File: config.mk
export PLATFORM = ihp-sg13g2
export DESIGN_NAME = instr_fetch
export DESIGN_NICKNAME = d
export VERILOG_FILES = /design/src/rtl/instr_fetch.sv
export SDC_FILE = /design/constraint.sdc
export NUM_CORES = 1
export LEC_CHECK = 0
export BUFFER_PORTS_ARGS = -buffer_cell sg13g2_buf_1
export CAP_MARGIN = 20
export CORE_MARGIN = 24
export CORE_UTILIZATION = 50
export CTS_CLUSTER_DIAMETER = 60
export DETAILED_ROUTE_END_ITERATION = 7
export PLACE_DENSITY_LB_ADDON = 0.08
export SLEW_MARGIN = 20
export SYNTH_ARGS = -nofsm -noshare
export SYNTH_HDL_FRONTEND = slang
export SYNTH_SLANG_ARGS = --single-unit
File: constraint.sdc
create_clock -name clk -period 3 [get_ports clk]
set_input_delay 0.3 -clock clk [delete_from_list [all_inputs] [get_ports clk]]
set_output_delay 0.3 -clock clk [all_outputs]
set_load 0.01 [all_outputs]
File: src/rtl/instr_fetch.sv
// Instruction fetch unit: single-outstanding memory requests into a 2-entry {instr, pc} FIFO.
// Optional macro INSTR_FETCH_STAT_EN adds a 16-bit pushed-word counter (fetch_count).
module instr_fetch #(
    parameter logic [15:0] RESET_PC = 16'h0000
) (
    input  logic        clk,
    input  logic        reset,
    output logic        imem_req,
    output logic [15:0] imem_addr,
    input  logic        imem_ack,
    input  logic [23:0] imem_rdata,
    input  logic        redirect,
    input  logic [15:0] redirect_pc,
    output logic        instr_valid,
    output logic [23:0] instr_out,
    output logic [15:0] instr_pc,
    input  logic        ir_ready
`ifdef INSTR_FETCH_STAT_EN
    ,
    output logic [15:0] fetch_count
`endif
);

    logic        req_q, req_d;
    logic [15:0] addr_q, addr_d;
    logic [15:0] fetch_pc_q, fetch_pc_d;
    logic        drop_q, drop_d;
    logic [1:0]  count_q, count_d;
    logic [1:0]  count_mid;
    logic [23:0] e0_instr_q, e0_instr_d;
    logic [15:0] e0_pc_q, e0_pc_d;
    logic [23:0] e1_instr_q, e1_instr_d;
    logic [15:0] e1_pc_q, e1_pc_d;
    logic        ack_v;
    logic        push;
    logic        pop;
    logic        outstanding;

    assign instr_valid = (count_q != 2'd0);
    assign instr_out   = e0_instr_q;
    assign instr_pc    = e0_pc_q;
    assign imem_req    = req_q;
    assign imem_addr   = addr_q;

    // Next-state: FIFO shift/fill, drop tracking, request issue
    always_comb begin
        ack_v       = imem_ack && req_q;
        push        = ack_v && !drop_q && !redirect;
        pop         = instr_valid && ir_ready && !redirect;
        outstanding = req_q && !imem_ack;

        e0_instr_d = pop ? e1_instr_q : e0_instr_q;
        e0_pc_d    = pop ? e1_pc_q : e0_pc_q;
        e1_instr_d = e1_instr_q;
        e1_pc_d    = e1_pc_q;
        count_mid  = count_q - {1'b0, pop};
        if (push) begin
            if (count_mid == 2'd0) begin
                e0_instr_d = imem_rdata;
                e0_pc_d    = addr_q;
            end else begin
                e1_instr_d = imem_rdata;
                e1_pc_d    = addr_q;
            end
        end

        if (redirect) begin
            count_d    = 2'd0;
            fetch_pc_d = redirect_pc;
            // An in-flight request must complete before its word can be ignored
            drop_d     = outstanding;
        end else begin
            count_d    = count_mid + {1'b0, push};
            fetch_pc_d = fetch_pc_q + {15'd0, push};
            drop_d     = drop_q && !ack_v;
        end

        req_d  = outstanding ? 1'b1 : (count_d != 2'd2);
        addr_d = (!outstanding && req_d) ? fetch_pc_d : addr_q;
    end

    // State registers
    always_ff @(posedge clk or posedge reset) begin
        if (reset) begin
            req_q      <= 1'b0;
            addr_q     <= RESET_PC;
            fetch_pc_q <= RESET_PC;
            drop_q     <= 1'b0;
            count_q    <= 2'd0;
            e0_instr_q <= 24'h0;
            e0_pc_q    <= 16'h0;
            e1_instr_q <= 24'h0;
            e1_pc_q    <= 16'h0;
        end else begin
            req_q      <= req_d;
            addr_q     <= addr_d;
            fetch_pc_q <= fetch_pc_d;
            drop_q     <= drop_d;
            count_q    <= count_d;
            e0_instr_q <= e0_instr_d;
            e0_pc_q    <= e0_pc_d;
            e1_instr_q <= e1_instr_d;
            e1_pc_q    <= e1_pc_d;
        end
    end

`ifdef INSTR_FETCH_STAT_EN
    logic [15:0] fetch_count_q, fetch_count_d;

    assign fetch_count = fetch_count_q;

    // Count accepted words; redirects do not clear it
    always_comb begin
        fetch_count_d = fetch_count_q + {15'd0, push};
    end

    // Statistic register
    always_ff @(posedge clk or posedge reset) begin
        if (reset) begin
            fetch_count_q <= 16'h0;
        end else begin
            fetch_count_q <= fetch_count_d;
        end
    end
`endif

endmodule
File: ihp-sg13g2_excerpts/config.mk
# Excerpt of ihp-sg13g2/config.mk
# A value set with ?= is a default, which the design's own settings replace.
export DONT_USE_CELLS += \
sg13g2_lgcp_1 \
sg13g2_sighold \
sg13g2_slgcp_1 \
sg13g2_dfrbp_2
export IO_PLACER_V ?= Metal2
export IO_PLACER_H ?= Metal3
export CORE_MARGIN ?= 17.5
export PLACE_DENSITY ?= 0.65
export MIN_ROUTING_LAYER    ?= Metal2
export MAX_ROUTING_LAYER    ?= Metal5
File: ihp-sg13g2_excerpts/tech.lef
# Excerpt of ihp-sg13g2/lef/sg13g2_tech.lef
LAYER Metal1
  TYPE ROUTING ;
  DIRECTION HORIZONTAL ;
  PITCH 0.42 ;
  WIDTH 0.16 ;
END Metal1
LAYER Metal2
  TYPE ROUTING ;
  DIRECTION VERTICAL ;
  PITCH 0.48 ;
  WIDTH 0.20 ;
END Metal2
LAYER Metal3
  TYPE ROUTING ;
  DIRECTION HORIZONTAL ;
  PITCH 0.42 ;
  WIDTH 0.20 ;
END Metal3
LAYER Metal4
  TYPE ROUTING ;
  DIRECTION VERTICAL ;
  PITCH 0.48 ;
  WIDTH 0.20 ;
END Metal4
LAYER Metal5
  TYPE ROUTING ;
  DIRECTION HORIZONTAL ;
  PITCH 0.42 ;
  WIDTH 0.20 ;
END Metal5
# Excerpt of ihp-sg13g2/lef/sg13g2_stdcell.lef
SITE CoreSite
  CLASS CORE ;
  SIZE 0.48 BY 3.78 ;
END CoreSite
File: ihp-sg13g2_excerpts/setRC.tcl
# Excerpt of ihp-sg13g2/setRC.tcl
# Resistance in kohm and capacitance in pF, per um of wire. Final timing uses extracted values instead.
set_layer_rc -layer Metal2 -resistance 2.53519E-03 -capacitance 1.69121E-04
set_layer_rc -layer Metal3 -resistance 1.54329E-03 -capacitance 1.82832E-04
set_layer_rc -layer Metal4 -resistance 6.31424E-04 -capacitance 1.66454E-04
set_layer_rc -layer Metal5 -resistance 6.84051E-04 -capacitance 8.57431E-05
set_wire_rc -signal -resistance 2.07259E-03 -capacitance 1.73072E-04
set_wire_rc -clock -resistance 2.48603E-03 -capacitance 1.44812E-04
File: ihp-sg13g2_excerpts/cells.lib
/* An excerpt, not the whole library; the values are those that the flow read. Cells: for some kinds
   of gate, the type with the most instances after synthesis of run 1. It also covers part of the
   worst setup path after layout of run 1. Delay tables are given for some arcs of that path, cut to
   the rows and columns near its slews and loads. Of an arc's conditions, only those that set its
   delay on the path are kept. The other tables are samples, cut to their first index points. Other
   cells, attributes and tables are omitted. */
/* ihp-sg13g2/lib/sg13g2_stdcell_typ_1p20V_25C.lib */
library (sg13g2_stdcell_typ_1p20V_25C) {
  delay_model : table_lookup;
  capacitive_load_unit (1,pf);
  leakage_power_unit : "1pW";
  time_unit : "1ns";
  voltage_unit : "1V";
  input_threshold_pct_fall : 50;
  input_threshold_pct_rise : 50;
  nom_temperature : 25;
  nom_voltage : 1.2;
  output_threshold_pct_fall : 50;
  output_threshold_pct_rise : 50;
  slew_lower_threshold_pct_fall : 20;
  slew_lower_threshold_pct_rise : 20;
  slew_upper_threshold_pct_fall : 80;
  slew_upper_threshold_pct_rise : 80;
  operating_conditions (sg13g2_stdcell_typ_1p20V_25C) {
    process : 1;
    temperature : 25;
    voltage : 1.2;
  }
  lu_table_template (TIMING_DELAY_7x7ds1) {
    variable_1 : input_net_transition;
    variable_2 : total_output_net_capacitance;
  }
  power_lut_template (passive_POWER_7x1ds1) {
    variable_1 : input_transition_time;
  }
  cell (sg13g2_a21oi_1) {
    area : 9.072;
    cell_leakage_power : 114.477;
    pin (Y) {
      direction : "output";
      function : "!((A1*A2)+B1)";
    }
    pin (A1) {
      direction : "input";
      capacitance : 0.00301392;
    }
    pin (A2) {
      direction : "input";
      capacitance : 0.00304949;
    }
    pin (B1) {
      direction : "input";
      capacitance : 0.00287829;
    }
  }
  cell (sg13g2_and2_1) {
    area : 9.072;
    pin (X) {
      direction : "output";
      function : "(A*B)";
      timing () {
        related_pin : "B";
        timing_sense : positive_unate;
        timing_type : combinational;
        cell_rise (TIMING_DELAY_7x7ds1) {
          index_1 ("0.0186, 0.0966, 0.174, 0.3294");
          index_2 ("0.001, 0.0234, 0.039");
          values ( \
            "0.0708644, 0.139707, 0.183297", \
            "0.101782, 0.171414, 0.21506", \
            "0.12286, 0.19369, 0.237393", \
            "0.153264, 0.226618, 0.270243" \
          );
        }
      }
    }
    pin (A) {
      direction : "input";
      capacitance : 0.00254256;
    }
    pin (B) {
      direction : "input";
      capacitance : 0.00253612;
    }
  }
  cell (sg13g2_buf_1) {
    area : 7.2576;
    cell_leakage_power : 110.317;
    pin (X) {
      direction : "output";
      function : "A";
      timing () {
        related_pin : "A";
        timing_sense : positive_unate;
        timing_type : combinational;
        cell_rise (TIMING_DELAY_7x7ds1) {
          index_1 ("0.0966, 0.174, 0.3294");
          index_2 ("0.039, 0.0648");
          values ( \
            "0.192875, 0.26469", \
            "0.214343, 0.286279", \
            "0.246186, 0.317797" \
          );
        }
      }
    }
    pin (A) {
      direction : "input";
      capacitance : 0.00226339;
    }
  }
  cell (sg13g2_dfrbpq_1) {
    area : 48.9888;
    cell_leakage_power : 510.516;
    pin (Q) {
      direction : "output";
      function : "IQ";
      timing () {
        related_pin : "CLK";
        timing_sense : non_unate;
        timing_type : rising_edge;
        cell_rise (TIMING_DELAY_7x7ds1) {
          index_1 ("0.0186, 0.0966, 0.174");
          index_2 ("0.001, 0.0234");
          values ( \
            "0.156312, 0.221556", \
            "0.193883, 0.259702", \
            "0.219552, 0.28525" \
          );
        }
      }
    }
    pin (CLK) {
      direction : "input";
      capacitance : 0.00276968;
      internal_power () {
        rise_power (passive_POWER_7x1ds1) {
          index_1 ("0.0186, 0.0966");
          values ( \
            "0.0110468, 0.0106605" \
          );
        }
      }
    }
    pin (D) {
      direction : "input";
      capacitance : 0.00141962;
    }
    pin (RESET_B) {
      direction : "input";
      capacitance : 0.00508666;
    }
    ff (IQ,IQN) {
      clear : "RESET_B'";
      clocked_on : "CLK";
      next_state : "D";
    }
  }
  cell (sg13g2_inv_2) {
    area : 7.2576;
    pin (Y) {
      direction : "output";
      function : "!(A)";
      timing () {
        related_pin : "A";
        timing_sense : negative_unate;
        timing_type : combinational;
        cell_fall (TIMING_DELAY_7x7ds1) {
          index_1 ("0.0186, 0.0966");
          index_2 ("0.001, 0.0468");
          values ( \
            "0.0173028, 0.0716669", \
            "0.0342181, 0.117249" \
          );
        }
      }
    }
    pin (A) {
      direction : "input";
      capacitance : 0.00567488;
    }
  }
  cell (sg13g2_mux2_1) {
    area : 18.144;
    cell_leakage_power : 246.339;
    pin (X) {
      direction : "output";
      function : "(!S*A0)+(S*A1)";
      timing () {
        related_pin : "S";
        timing_sense : negative_unate;
        timing_type : combinational;
        when : "(A0 * !A1)";
        cell_fall (TIMING_DELAY_7x7ds1) {
          index_1 ("0.174, 0.3294");
          index_2 ("0.001, 0.0234");
          values ( \
            "0.193266, 0.259153", \
            "0.223782, 0.289763" \
          );
        }
      }
    }
    pin (A0) {
      direction : "input";
      capacitance : 0.00278055;
    }
    pin (A1) {
      direction : "input";
      capacitance : 0.00288461;
    }
    pin (S) {
      direction : "input";
      capacitance : 0.00505031;
    }
  }
  cell (sg13g2_mux2_2) {
    area : 19.9584;
    pin (X) {
      direction : "output";
      function : "(!S*A0)+(S*A1)";
      timing () {
        related_pin : "S";
        timing_sense : positive_unate;
        timing_type : combinational;
        when : "(!A0 * A1)";
        cell_rise (TIMING_DELAY_7x7ds1) {
          index_1 ("0.0966, 0.174");
          index_2 ("0.001, 0.0468");
          values ( \
            "0.127029, 0.205277", \
            "0.152754, 0.232461" \
          );
        }
      }
    }
    pin (A0) {
      direction : "input";
      capacitance : 0.00277208;
    }
    pin (A1) {
      direction : "input";
      capacitance : 0.00287527;
    }
    pin (S) {
      direction : "input";
      capacitance : 0.00504218;
    }
  }
  cell (sg13g2_nor2b_1) {
    area : 9.072;
    cell_leakage_power : 130.258;
    pin (Y) {
      direction : "output";
      function : "!(A+!B_N)";
    }
    pin (A) {
      direction : "input";
      capacitance : 0.00292348;
    }
    pin (B_N) {
      direction : "input";
      capacitance : 0.00226593;
    }
  }
  cell (sg13g2_o21ai_1) {
    area : 9.072;
    pin (Y) {
      direction : "output";
      function : "!((A1+A2)*B1)";
      timing () {
        related_pin : "A2";
        timing_sense : negative_unate;
        timing_type : combinational;
        cell_rise (TIMING_DELAY_7x7ds1) {
          index_1 ("0.0186, 0.0966");
          index_2 ("0.001, 0.0234, 0.039");
          values ( \
            "0.0584838, 0.216364, 0.323736", \
            "0.0878974, 0.251992, 0.359716" \
          );
        }
      }
    }
    pin (A1) {
      direction : "input";
      capacitance : 0.00337155;
    }
    pin (A2) {
      direction : "input";
      capacitance : 0.0033406;
    }
    pin (B1) {
      direction : "input";
      capacitance : 0.00320963;
    }
  }
}
# --- Word-level counts from Yosys, hierarchy flattened ---
# Cells that the tools add are included.
totals:
  inputBits: 45
  ff_bits: 116
op_classes:
  addsub: 3
  n_mux: 10
  n_eq_ne: 1
  n_reduce_logical: 16
  bitwise_logic: 1
op_table:
  columns: ["cell", "n"]
  rows:
  - ["2-to-1 mux 24 bit", 3]
  - ["2-to-1 mux 16 bit", 4]
  - ["adder 16 x 1 -> 16 bit", 1]
  - ["logical AND 1 bit", 8]
  - ["logical NOT 1 bit", 5]
  - ["adder 2 x 1 -> 2 bit", 1]
  - ["logical NOT 2 bit", 1]
  - ["2-to-1 mux 1 bit", 2]
  - ["2-to-1 mux 2 bit", 1]
  - ["inequality test 2 bit, second input constant", 1]
  - ["AND reduction 2 bit", 1]
  - ["nonzero test 2 bit", 1]
  - ["subtractor 2 x 1 -> 2 bit", 1]
  - ["NOT 1 bit", 1]

# --- Logic depth before layout (Yosys ltp) ---
# Gate-level depths: netlist of run 1.
depth:
  depth_word: 9
  ltp_mapped: 10
  depth_no_buf: 6

# --- Worst setup path after synthesis of run 1 ---
# OpenSTA, ideal clock, no wires.
synth_timing:
  path_type: "input to register"
  startpoint: "input port redirect"
  endpoint: "register addr_q[0] (netlist: imem_addr[0])"
  arrival_time_ns: 1.279
  setup_ns: 0.122
  path_slack_ns: 1.599
  path_buffers: 4
  cell_stages: 10
  cell_sequence: "buf_8 nor2_2 and2_1 buf_8 mux2_2 inv_2 o21ai_1 buf_8 buf_16 mux2_1"
synth_via:
  elab_chain_len: 8
  elab_cells_between_ends: 11
  classes_between: "add/sub: 3; eq/ne: 1; mux: 3; reduce/logical: 4"
synth_rtl:
  columns: ["item", "line_no", "rtl"]
  rows:
  - ["from (decl)", "12", "input logic redirect,"]
  - ["logical NOT 1 bit", "48, 49", null]
  - ["logical AND 1 bit", "49", "pop = instr_valid && ir_ready && !redirect;"]
  - ["subtractor 2 x 1 -> 2 bit", "56", "count_mid = count_q - {1'b0, pop};"]
  - ["adder 2 x 1 -> 2 bit", "73", "count_d = count_mid + {1'b0, push};"]
  - ["2-to-1 mux 2 bit", "67", "if (redirect) begin"]
  - ["inequality test 2 bit", "78", "req_d = outstanding ? 1'b1 : (count_d != 2'd2);"]
  - ["2-to-1 mux 1 bit", "78", null]
  - ["logical AND 1 bit", "79", "addr_d = (!outstanding && req_d) ? fetch_pc_d : addr_q;"]
  - ["to (signal assigned)", "96", "addr_q <= addr_d;"]
  - ["to (decl)", "25", "logic [15:0] addr_q, addr_d;"]
# Parallel ways exist; a longest one is shown, timed or not.
# A chain may end at the register's enable or synchronous reset.

# --- Worst setup path after layout of run 1 ---
layout_timing:
  startpoint: "register req_q (netlist: imem_req)"
  endpoint: "register addr_q[1] (netlist: imem_addr[1])"
layout_via:
  elab_chain_len: 8
  elab_cells_between_ends: 12
  classes_between: "add/sub: 2; eq/ne: 1; mux: 3; reduce/logical: 6"
layout_rtl:
  columns: ["item", "line_no", "rtl"]
  rows:
  - ["from (decl)", "24", "logic req_q, req_d;"]
  - ["from (signal assigned)", "95", "req_q <= req_d;"]
  - ["branches (longest 8 deep; another with adder 16 x 1 -> 16 bit)", null, null]
# Parallel ways; which one is timed is not known.

# --- Cells and area after synthesis of run 1, for the excerpt's cell types ---
synth_cells_by_type:
  columns: ["lib_cell", "n", "total_area_um2"]
  rows:
  - ["dfrbpq_1", 116, 5682.7]
  - ["a21oi_1", 85, 771.1]
  - ["mux2_1", 59, 1070.5]
  - ["nor2b_1", 47, 426.4]
  - ["buf_1", 24, 174.2]
  - ["o21ai_1", 17, 154.2]
  - ["and2_1", 3, 27.2]
  - ["mux2_2", 1, 20.0]
  - ["inv_2", 1, 7.3]
  - ["types not in the excerpt (21)", 140, 1357.0]
  - ["total", 493, 9690.6]

# --- Slew, load and delay along the final worst setup path of run 1 ---
# Loads are pin plus wire capacitance. Wire resistance can move a delay away from a plain table lookup.
layout_launch:
  path_type: "register to register"
  launch_clk_at_ns: 0.3538
layout_path_arcs:
  columns: ["lib_cell", "arc", "edges", "input_wire_delay_ns", "in_slew_ns", "load_cap_pF", "arc_delay_ns"]
  rows:
  - ["dfrbpq_1", "CLK->Q", "rise->rise", 0.0000, 0.0233, 0.0203, 0.2146]
  - ["and2_1", "B->X", "rise->rise", 0.0002, 0.0896, 0.0263, 0.1765]
  - ["and2_1", "B->X", "rise->rise", 0.0004, 0.1147, 0.0359, 0.2115]
  - ["mux2_2", "S->X", "rise->rise", 0.0003, 0.1529, 0.0127, 0.1659]
  - ["inv_2", "A->Y", "rise->fall", 0.0002, 0.0477, 0.0037, 0.0275]
  - ["o21ai_1", "A2->Y", "fall->rise", 0.0000, 0.0170, 0.0129, 0.1415]
  - ["buf_1", "A->X", "rise->rise", 0.0001, 0.1582, 0.0525, 0.2469]
  - ["buf_1", "A->X", "rise->rise", 0.0006, 0.2184, 0.0436, 0.2360]
  - ["mux2_1", "S->X", "rise->fall", 0.0004, 0.1832, 0.0027, 0.2001]
layout_capture:
  arrival_time_ns: 1.9766
  t_required_ns: 3.2337
  path_slack_ns: 1.2572

==> flow_metrics.env, run 1 <==
export IMPL_crit_required_ns=3.23
export IMPL_layout_nets=714
export IMPL_hp_start="imem_rdata[1]"
export IMPL_seq_power_share=0.496
export IMPL_globalRouteTotalUtil=0.0712
export IMPL_gp_congestion=0.517
export IMPL_clock_latency_ns=0.37
export IMPL_cts_tree="built"
export IMPL_area_growth_syn_to_layout_pct=24.5
export IMPL_yosys_area_top_type="dfrbpq_1"
export IMPL_cts_buffer_depth=3
export IMPL_drv_fanout=1
export IMPL_fp_coreArea_um2=18900
export IMPL_syn_inst=493
export IMPL_dpl_hpwl_mm=14.0
export IMPL_crit_fanout=8
export IMPL_p_comb_frac=0.100
export IMPL_netSwitchingFraction=0.182
export IMPL_failed_checks="max-fanout violations"
export IMPL_hold_class="primary input to register"
export IMPL_peakVddDrop_uv=3420
export IMPL_hold_path_end="instr_out[1]$_DFF_PP0_"
export IMPL_grt_start_max_net_pins=17
export IMPL_rows=36
export IMPL_p_leak_nw=516
export IMPL_grt_pass1_vias=4265
export IMPL_synth_top_area_frac=0.586
export IMPL_vias_per_cell=5.93
export IMPL_num_vias=4026
export IMPL_setup_viol_count_final=0
export IMPL_syn_mean_instance_area_um2=19.7
export IMPL_tns_ns=0
export IMPL_syn_nets=538
export IMPL_finalHoldViolCount=0
export IMPL_period_needed_ns=1.74
export IMPL_rsz0062_at_grt="false"
export IMPL_io_buffers=102
export IMPL_tightest_slew_ns=0.436
export IMPL_cp_start_kind="register"
export IMPL_crit_start="imem_req$_DFF_PP0_"
export IMPL_rrSetupSlack_ns=1.26
export IMPL_final_core_util=0.637
export IMPL_clock_fmax_mhz=574
export IMPL_dieArea_um2=35000
export IMPL_cts_resized=0
export IMPL_power_density_nw_per_um2=450
export IMPL_yosys_top_cells_area="dfrbpq_1, mux2_1, a21oi_1"
export IMPL_die_h_um=187
export IMPL_r2r_start="imem_req$_DFF_PP0_"
export IMPL_cap_violations=0
export IMPL_start_util=0.512
export IMPL_antenna_found_initial=0
export IMPL_synth_most_common_cell="dfrbpq_1"
export IMPL_crit_path_end_kind="register"
export IMPL_syn_cell_area_um2=9690
export IMPL_dr_first_iter_drc_count=160
export IMPL_ys_seq_area_frac=0.586
export IMPL_dr_pass1_iters=4
export IMPL_holdBufCountCts=0
export IMPL_ys_seq_elements=116
export IMPL_place_ws_ns=1.11
export IMPL_outcome="finished, violations left"
export IMPL_slew_violations=0
export IMPL_rr_endpoint="imem_addr[1]$_DFFE_PP0P_"
export IMPL_n_fill_cell=965
export IMPL_synth_distinct_cells=30
export IMPL_cts_sinks=116
export IMPL_clockRootBuffer="buf_8"
export IMPL_hold_depth=3
export IMPL_wirelength_mm=18.2
export IMPL_numCtsBuffers=49
export IMPL_die_w_um=187
export IMPL_drive_above_1_share=0.0795
export IMPL_internal_power_w=0.00444
export IMPL_clkPwrFrac=0.404
export IMPL_ios=103
export IMPL_synthTopCellsByCount="dfrbpq_1, a21oi_1, mux2_1"
export IMPL_p_sw_w=0.000989
export IMPL_drt_wirelength_per_cell_um=26.8
export IMPL_postCtsSetupBuffers=0
export IMPL_grt_pass1_wl_mm=29.2
export IMPL_relSlewSlack=0.826
export IMPL_grt_overflow_total=0
export IMPL_ys_warn_count=1
export IMPL_clk_pin_slew_ns=0.02
export IMPL_critPathArrivalTime_ns=1.98
export IMPL_diodes=0
export IMPL_cts_htree_levels=5
export IMPL_finalCritPeriodShare=0.581
export IMPL_worst_slack_ns=1.26
export IMPL_drtAntennaViolNets=0
export IMPL_crit_type="register to register"
export IMPL_drcViolationCount=0
export IMPL_synthFlopType="dfrbpq_1"
export IMPL_r2r_cells=8
export IMPL_final_setup_skew_ns=0.0157
export IMPL_taps=0
==> metrics by stage <==
step | area, um^2 | total power [W] | hold WS [ns] | std cells
finish | 12100 | 0.00543 | 0.123 | 679
CTS | 12100 | 0.00548 | 0.106 | 679
detailed placement | 10500 | 0.00327 | 0.311 | 618
global placement | 10500 | 0.00325 | 0.309 | 618
floorplan | 9690 | 0.00306 | 0.299 | 493
global route | 12100 | 0.00566 | 0.100 | 679
==> layout by cell type, fill, tap and decap left out, types with 4 or more instances in the layout <==
cell and instances:
nand3_1 6, nor2b_1 47, dfrbpq_1 116, nor2_1 46, a21oi_1 85, buf_1 162
mux2_1 59, nand2_1 17, xnor2_1 8, a22oi_1 4, buf_16 16, nor3_1 5
inv_1 17, nand2b_1 12, buf_8 33, o21ai_1 17, and3_1 4
==> critical path: stages, from the launching register on <==
cell and delay [ns]:
dfrbpq_1 0.21, and2_1 0.18, and2_1 0.21, mux2_2 0.17
inv_2 0.03, o21ai_1 0.14, buf_1 0.25, buf_1 0.24
mux2_1 0.20
==> power groups by stage <==
stage / combinational (W) / clock [W] / sequential, W
after CTS: 0.000559 / 0.00222 / 0.00270
after floorplan: 0.000340 / 0 / 0.00272
after global routing: 0.000612 / 0.00231 / 0.00273
final: 0.000544 / 0.00219 / 0.00270
after global placement: 0.000544 / 0 / 0.00271
after detailed placement: 0.000554 / 0 / 0.00272
==> sequential cells by signal, indices dropped and copies added (netlist names) <==
register	cells
count_q	2
drop_q	1
e1_instr_q	24
e1_pc_q	16
fetch_pc_q	16
imem_addr	16
imem_req	1
instr_out	24
instr_pc	16
==> routing by layer <==
metal	track usage	wire length, um	up-vias
Metal1	-	-	2144
Metal2	0.173	9470	1821
Metal3	0.116	8290	61
Metal4	0.00187	455	0
Metal5	0	0	-
==> worst max-delay path by stage <==
stage          slack, ns                  endpoint  depth (start not counted)
6_report            1.26  imem_addr[1]$_DFFE_PP0P_                          8
3_3_place_gp        1.17  imem_addr[3]$_DFFE_PP0P_                          9
4_1_cts             1.25  imem_addr[1]$_DFFE_PP0P_                          8
5_1_grt             1.12  imem_addr[6]$_DFFE_PP0P_                          8
2_1_floorplan       0.50      count_q[0]$_DFF_PP0_                          1
3_5_place_dp        1.11  imem_addr[4]$_DFFE_PP0P_                          9
==> logic make-up (layout without fill, tap and decap cells) <==
family                    Yosys count  after routing  share of synthesized area
and+or+nand+nor                   154            154                      0.139
DFF                               116            116                      0.586
muxes                              60             60                      0.113
AOI/OAI and AO/OA                 109            109                      0.104
xor gates and xnor gates           11             11                     0.0165
buffers and inverters              43            229                     0.0419
==> area by class of cell <==
class / instances / area, um^2 / area share
clock buffers: 49 / 1500 / 0.125
multi-input cells: 334 / 3600 / 0.299
inverters: 6 / 34.5 / 0.00286
repair buffers: 162 / 1180 / 0.0975
clock inverters: 12 / 65.3 / 0.00541
flip-flops and latches: 116 / 5680 / 0.471
No activity file was read; power rests on OpenSTA's default activity.
==> inputs of run 2 (changes only) <==
--- a/config.mk
+++ b/config.mk
@@ -5,6 +5,7 @@
 export SDC_FILE = /design/constraint.sdc
 export NUM_CORES = 1
 export LEC_CHECK = 0
+export ABC_AREA = 1
 export BUFFER_PORTS_ARGS = -buffer_cell sg13g2_buf_1
 export CAP_MARGIN = 20
 export CORE_MARGIN = 24
==> constraint.sdc (replaced) <==
create_clock -name clk -period 1.7 [get_ports clk]
set_input_delay 0.17 -clock clk [delete_from_list [all_inputs] [get_ports clk]]
set_output_delay 0.17 -clock clk [all_outputs]
set_load 0.01 [all_outputs]
==> run 2 against run 1 <==
Net effect: the run ends with max-fanout violations, negative setup slack unresolved; die area shrank 1.7%; power grew 53%; utilization grew 3.6 points; sequential power grew 82%; clock skew shrank 0.0085 ns; critical path type unchanged; critical endpoint is now imem_addr[15]$_DFFE_PP0P_; largest power group unchanged.
==> flow_metrics.env, run 2 <==
export IMPL_syn_inst=598
export IMPL_hp_start="redirect"
export IMPL_p_comb_frac=0.140
export IMPL_grt_pass1_wl_mm=30.9
export IMPL_tightest_slew_ns=0.234
export IMPL_crit_required_ns=2.01
export IMPL_globalRouteTotalUtil=0.0781
export IMPL_synth_most_common_cell="inv_1"
export IMPL_wl_metal2_mm=10.2
export IMPL_r2r_start="imem_req$_DFF_PP0_"
export IMPL_cts_sinks=116
export IMPL_dieArea_um2=34400
export IMPL_clockRootBuffer="buf_4"
export IMPL_cp_start_kind="register"
export IMPL_drv_fanout=1
export IMPL_synth_distinct_cells=20
export IMPL_slew_violations=0
export IMPL_wl_metal3_mm=9.26
export IMPL_yosys_area_top_type="dfrbpq_1"
export IMPL_clock_latency_ns=0.42
export IMPL_fp_coreArea_um2=18200
export IMPL_failed_checks="max-fanout violations, negative setup slack"
export IMPL_clkPwrFrac=0.271
export IMPL_vias_per_cell=5.43
export IMPL_worst_slack_ns=-0.0191
export IMPL_holdWs_ns=0.0216
export IMPL_clock_fmax_mhz=582
export IMPL_netSwitchingFraction=0.210
export IMPL_period_needed_ns=1.72
export IMPL_relSlewSlack=0.907
export IMPL_die_h_um=186
export IMPL_syn_cell_area_um2=9470
export IMPL_layout_common_cells="buf_1, inv_1, dfrbpq_1"
export IMPL_syn_nets=643
export IMPL_ys_warn_count=1
export IMPL_grt_start_max_net_pins=17
export IMPL_synthFlopType="dfrbpq_1"
export IMPL_ys_seq_area_frac=0.600
export IMPL_rsz0062_at_grt="true"
export IMPL_io_buffers=102
export IMPL_layout_nets=889
export IMPL_wirelength_mm=19.7
export IMPL_drt_wirelength_per_cell_um=23.0
export IMPL_crit_type="register to register"
export IMPL_critPathArrivalTime_ns=2.03
export IMPL_p_leak_nw=452
export IMPL_start_util=0.521
export IMPL_num_vias=4636
export IMPL_ys_seq_elements=116
export IMPL_drtAntennaViolNets=0
export IMPL_crit_path_end_kind="register"
export IMPL_syn_mean_instance_area_um2=15.8
export IMPL_antenna_found_initial=0
export IMPL_outcome="finished, violations left"
export IMPL_internal_power_w=0.00657
export IMPL_crit_fanout=4
export IMPL_grt_overflow_total=0
export IMPL_hold_class="primary input to register"
export IMPL_grt_pass1_vias=4890
export IMPL_clk_pin_slew_ns=0.04
export IMPL_cts_htree_levels=5
export IMPL_taps=0
export IMPL_cap_violations=0
export IMPL_dr_pass1_iters=4
export IMPL_p_sw_w=0.00175
export IMPL_die_w_um=186
export IMPL_dpl_hpwl_mm=14.6
export IMPL_finalHoldViolCount=0
export IMPL_peakVddDrop_uv=7490
export IMPL_drive_above_1_share=0.0972
export IMPL_instances_no_fill=854
export IMPL_gp_congestion=0.501
export IMPL_synth_top_area_frac=0.600
export IMPL_finalCritPeriodShare=1.01
export IMPL_diodes=0
export IMPL_ios=103
export IMPL_synthTopCellsByCount="inv_1, dfrbpq_1, o21ai_1"
export IMPL_cts_buffer_depth=3
export IMPL_final_common_cell="buf_1"
export IMPL_drcViolationCount=0
export IMPL_area_growth_syn_to_layout_pct=29.0
export IMPL_tns_ns=-0.0391
export IMPL_power_density_nw_per_um2=682
export IMPL_yosys_top_cells_area="dfrbpq_1, o21ai_1, a21oi_1"
export IMPL_seq_power_share=0.589
export IMPL_cts_tree="built"
export IMPL_dr_first_iter_drc_count=167
export IMPL_numCtsBuffers=49
export IMPL_place_inst=748
export IMPL_crit_start="imem_req$_DFF_PP0_"
export IMPL_rows=35
export IMPL_setup_viol_count_final=3
export IMPL_final_setup_skew_ns=0.00722
export IMPL_wl_metal4_um=184
-- run 2: changes by cell type after synthesis, moves of 7 or more --
cell | before | now
a21oi_1 | 85 | 75
buf_2 | 9 | 2
inv_1 | 5 | 121
mux2_1 | 59 | 0
nand2_1 | 17 | 39
nor2b_1 | 47 | 0
nor3_1 | 5 | 41
o21ai_1 | 17 | 84
xnor2_1 | 8 | 0
-- run 2: through the flow --
| step | utilization | setup slack (ns) | power [W] | cell area [um^2] |
|---|---|---|---|---|
| global placement | 0.582 | 0.0168 | 0.00602 | 10600 |
| detailed placement | 0.582 | -0.0453 | 0.00606 | 10600 |
| floorplan | - | 0.0776 | 0.00555 | 9470 |
| finish | 0.673 | -0.0191 | 0.00833 | 12200 |
| CTS | 0.669 | 0.0113 | 0.00837 | 12200 |
| global route | 0.673 | -0.148 | 0.00874 | 12200 |
-- run 2: layer usage --
| layer | GRT usage | share of wire | vias to the layer above |
|---|---|---|---|
| Metal3 | 0.133 | 0.47 | 46 |
| Metal1 | - | - | 2504 |
| Metal5 | 0 | 0 | - |
| Metal4 | 0 | 0.0094 | 0 |
| Metal2 | 0.184 | 0.52 | 2086 |
-- run 2: final timing paths --
check,depth (start not counted),slack [ns],endpoint
max,13,-0.02,imem_addr[15]$_DFFE_PP0P_
min,3,0.02,drop_q$_DFF_PP0_
max reg2reg,13,-0.02,imem_addr[15]$_DFFE_PP0P_
min reg2reg,2,0.29,e1_instr_q[7]$_DFFE_PP0P_
max in group asynchronous,4,1.19,e1_instr_q[14]$_DFFE_PP0P_
min in group asynchronous,3,0.19,instr_pc[5]$_DFF_PP0_
-- run 2: power by group through the flow --
stage / combinational (W) / clock, W / sequential, W
2_1_floorplan: 0.000576 / 0 / 0.00497
3_3_place_gp: 0.00110 / 0 / 0.00492
3_5_place_dp: 0.00112 / 0 / 0.00495
4_1_cts: 0.00119 / 0.00227 / 0.00491
5_1_grt: 0.00134 / 0.00243 / 0.00496
6_report: 0.00117 / 0.00225 / 0.00491
-- run 2: cell type report --
type | count | area, um^2
Clock buffer | 49 | 856
Clock inverter | 12 | 65.3
Fill cell | 887 | 5950
Inverter | 124 | 682
Multi-Input combinational cell | 323 | 2850
Sequential cell | 116 | 5680
Timing Repair Buffer | 230 | 2080
-- run 2: cells by family (layout without fill, tap and decap cells) --
| group | count (synthesis) | after routing | share of synthesized area |
|---|---|---|---|
| DFF | 116 | 116 | 0.600 |
| and+or+nand+nor | 161 | 161 | 0.142 |
| AOI/OAI and AO/OA | 162 | 162 | 0.156 |
| buffers and inverters | 159 | 415 | 0.101 |
-- run 2: critical path, stage by stage, from the launching register on --
cell	delay, ns
dfrbpq_2	0.19
nand2_2	0.05
inv_2	0.04
nand3_1	0.10
nor3_2	0.12
nand4_1	0.20
nor3_2	0.16
nand4_1	0.18
nor3_2	0.19
nand3_1	0.14
nand2_1	0.06
nand3_1	0.09
nand3_1	0.06
nand2_1	0.04
-- run 2: timing repair --
| item | in CTS | in global routing |
|---|---|---|
| pin swaps | 0 | 6 |
| setup endpoints to repair | 2 | 28 |
| resized for setup | 1 | 8 |
| hold endpoints to repair | 64 | 0 |
| hold buffers | 40 | 0 |
| setup buffers | 0 | 5 |
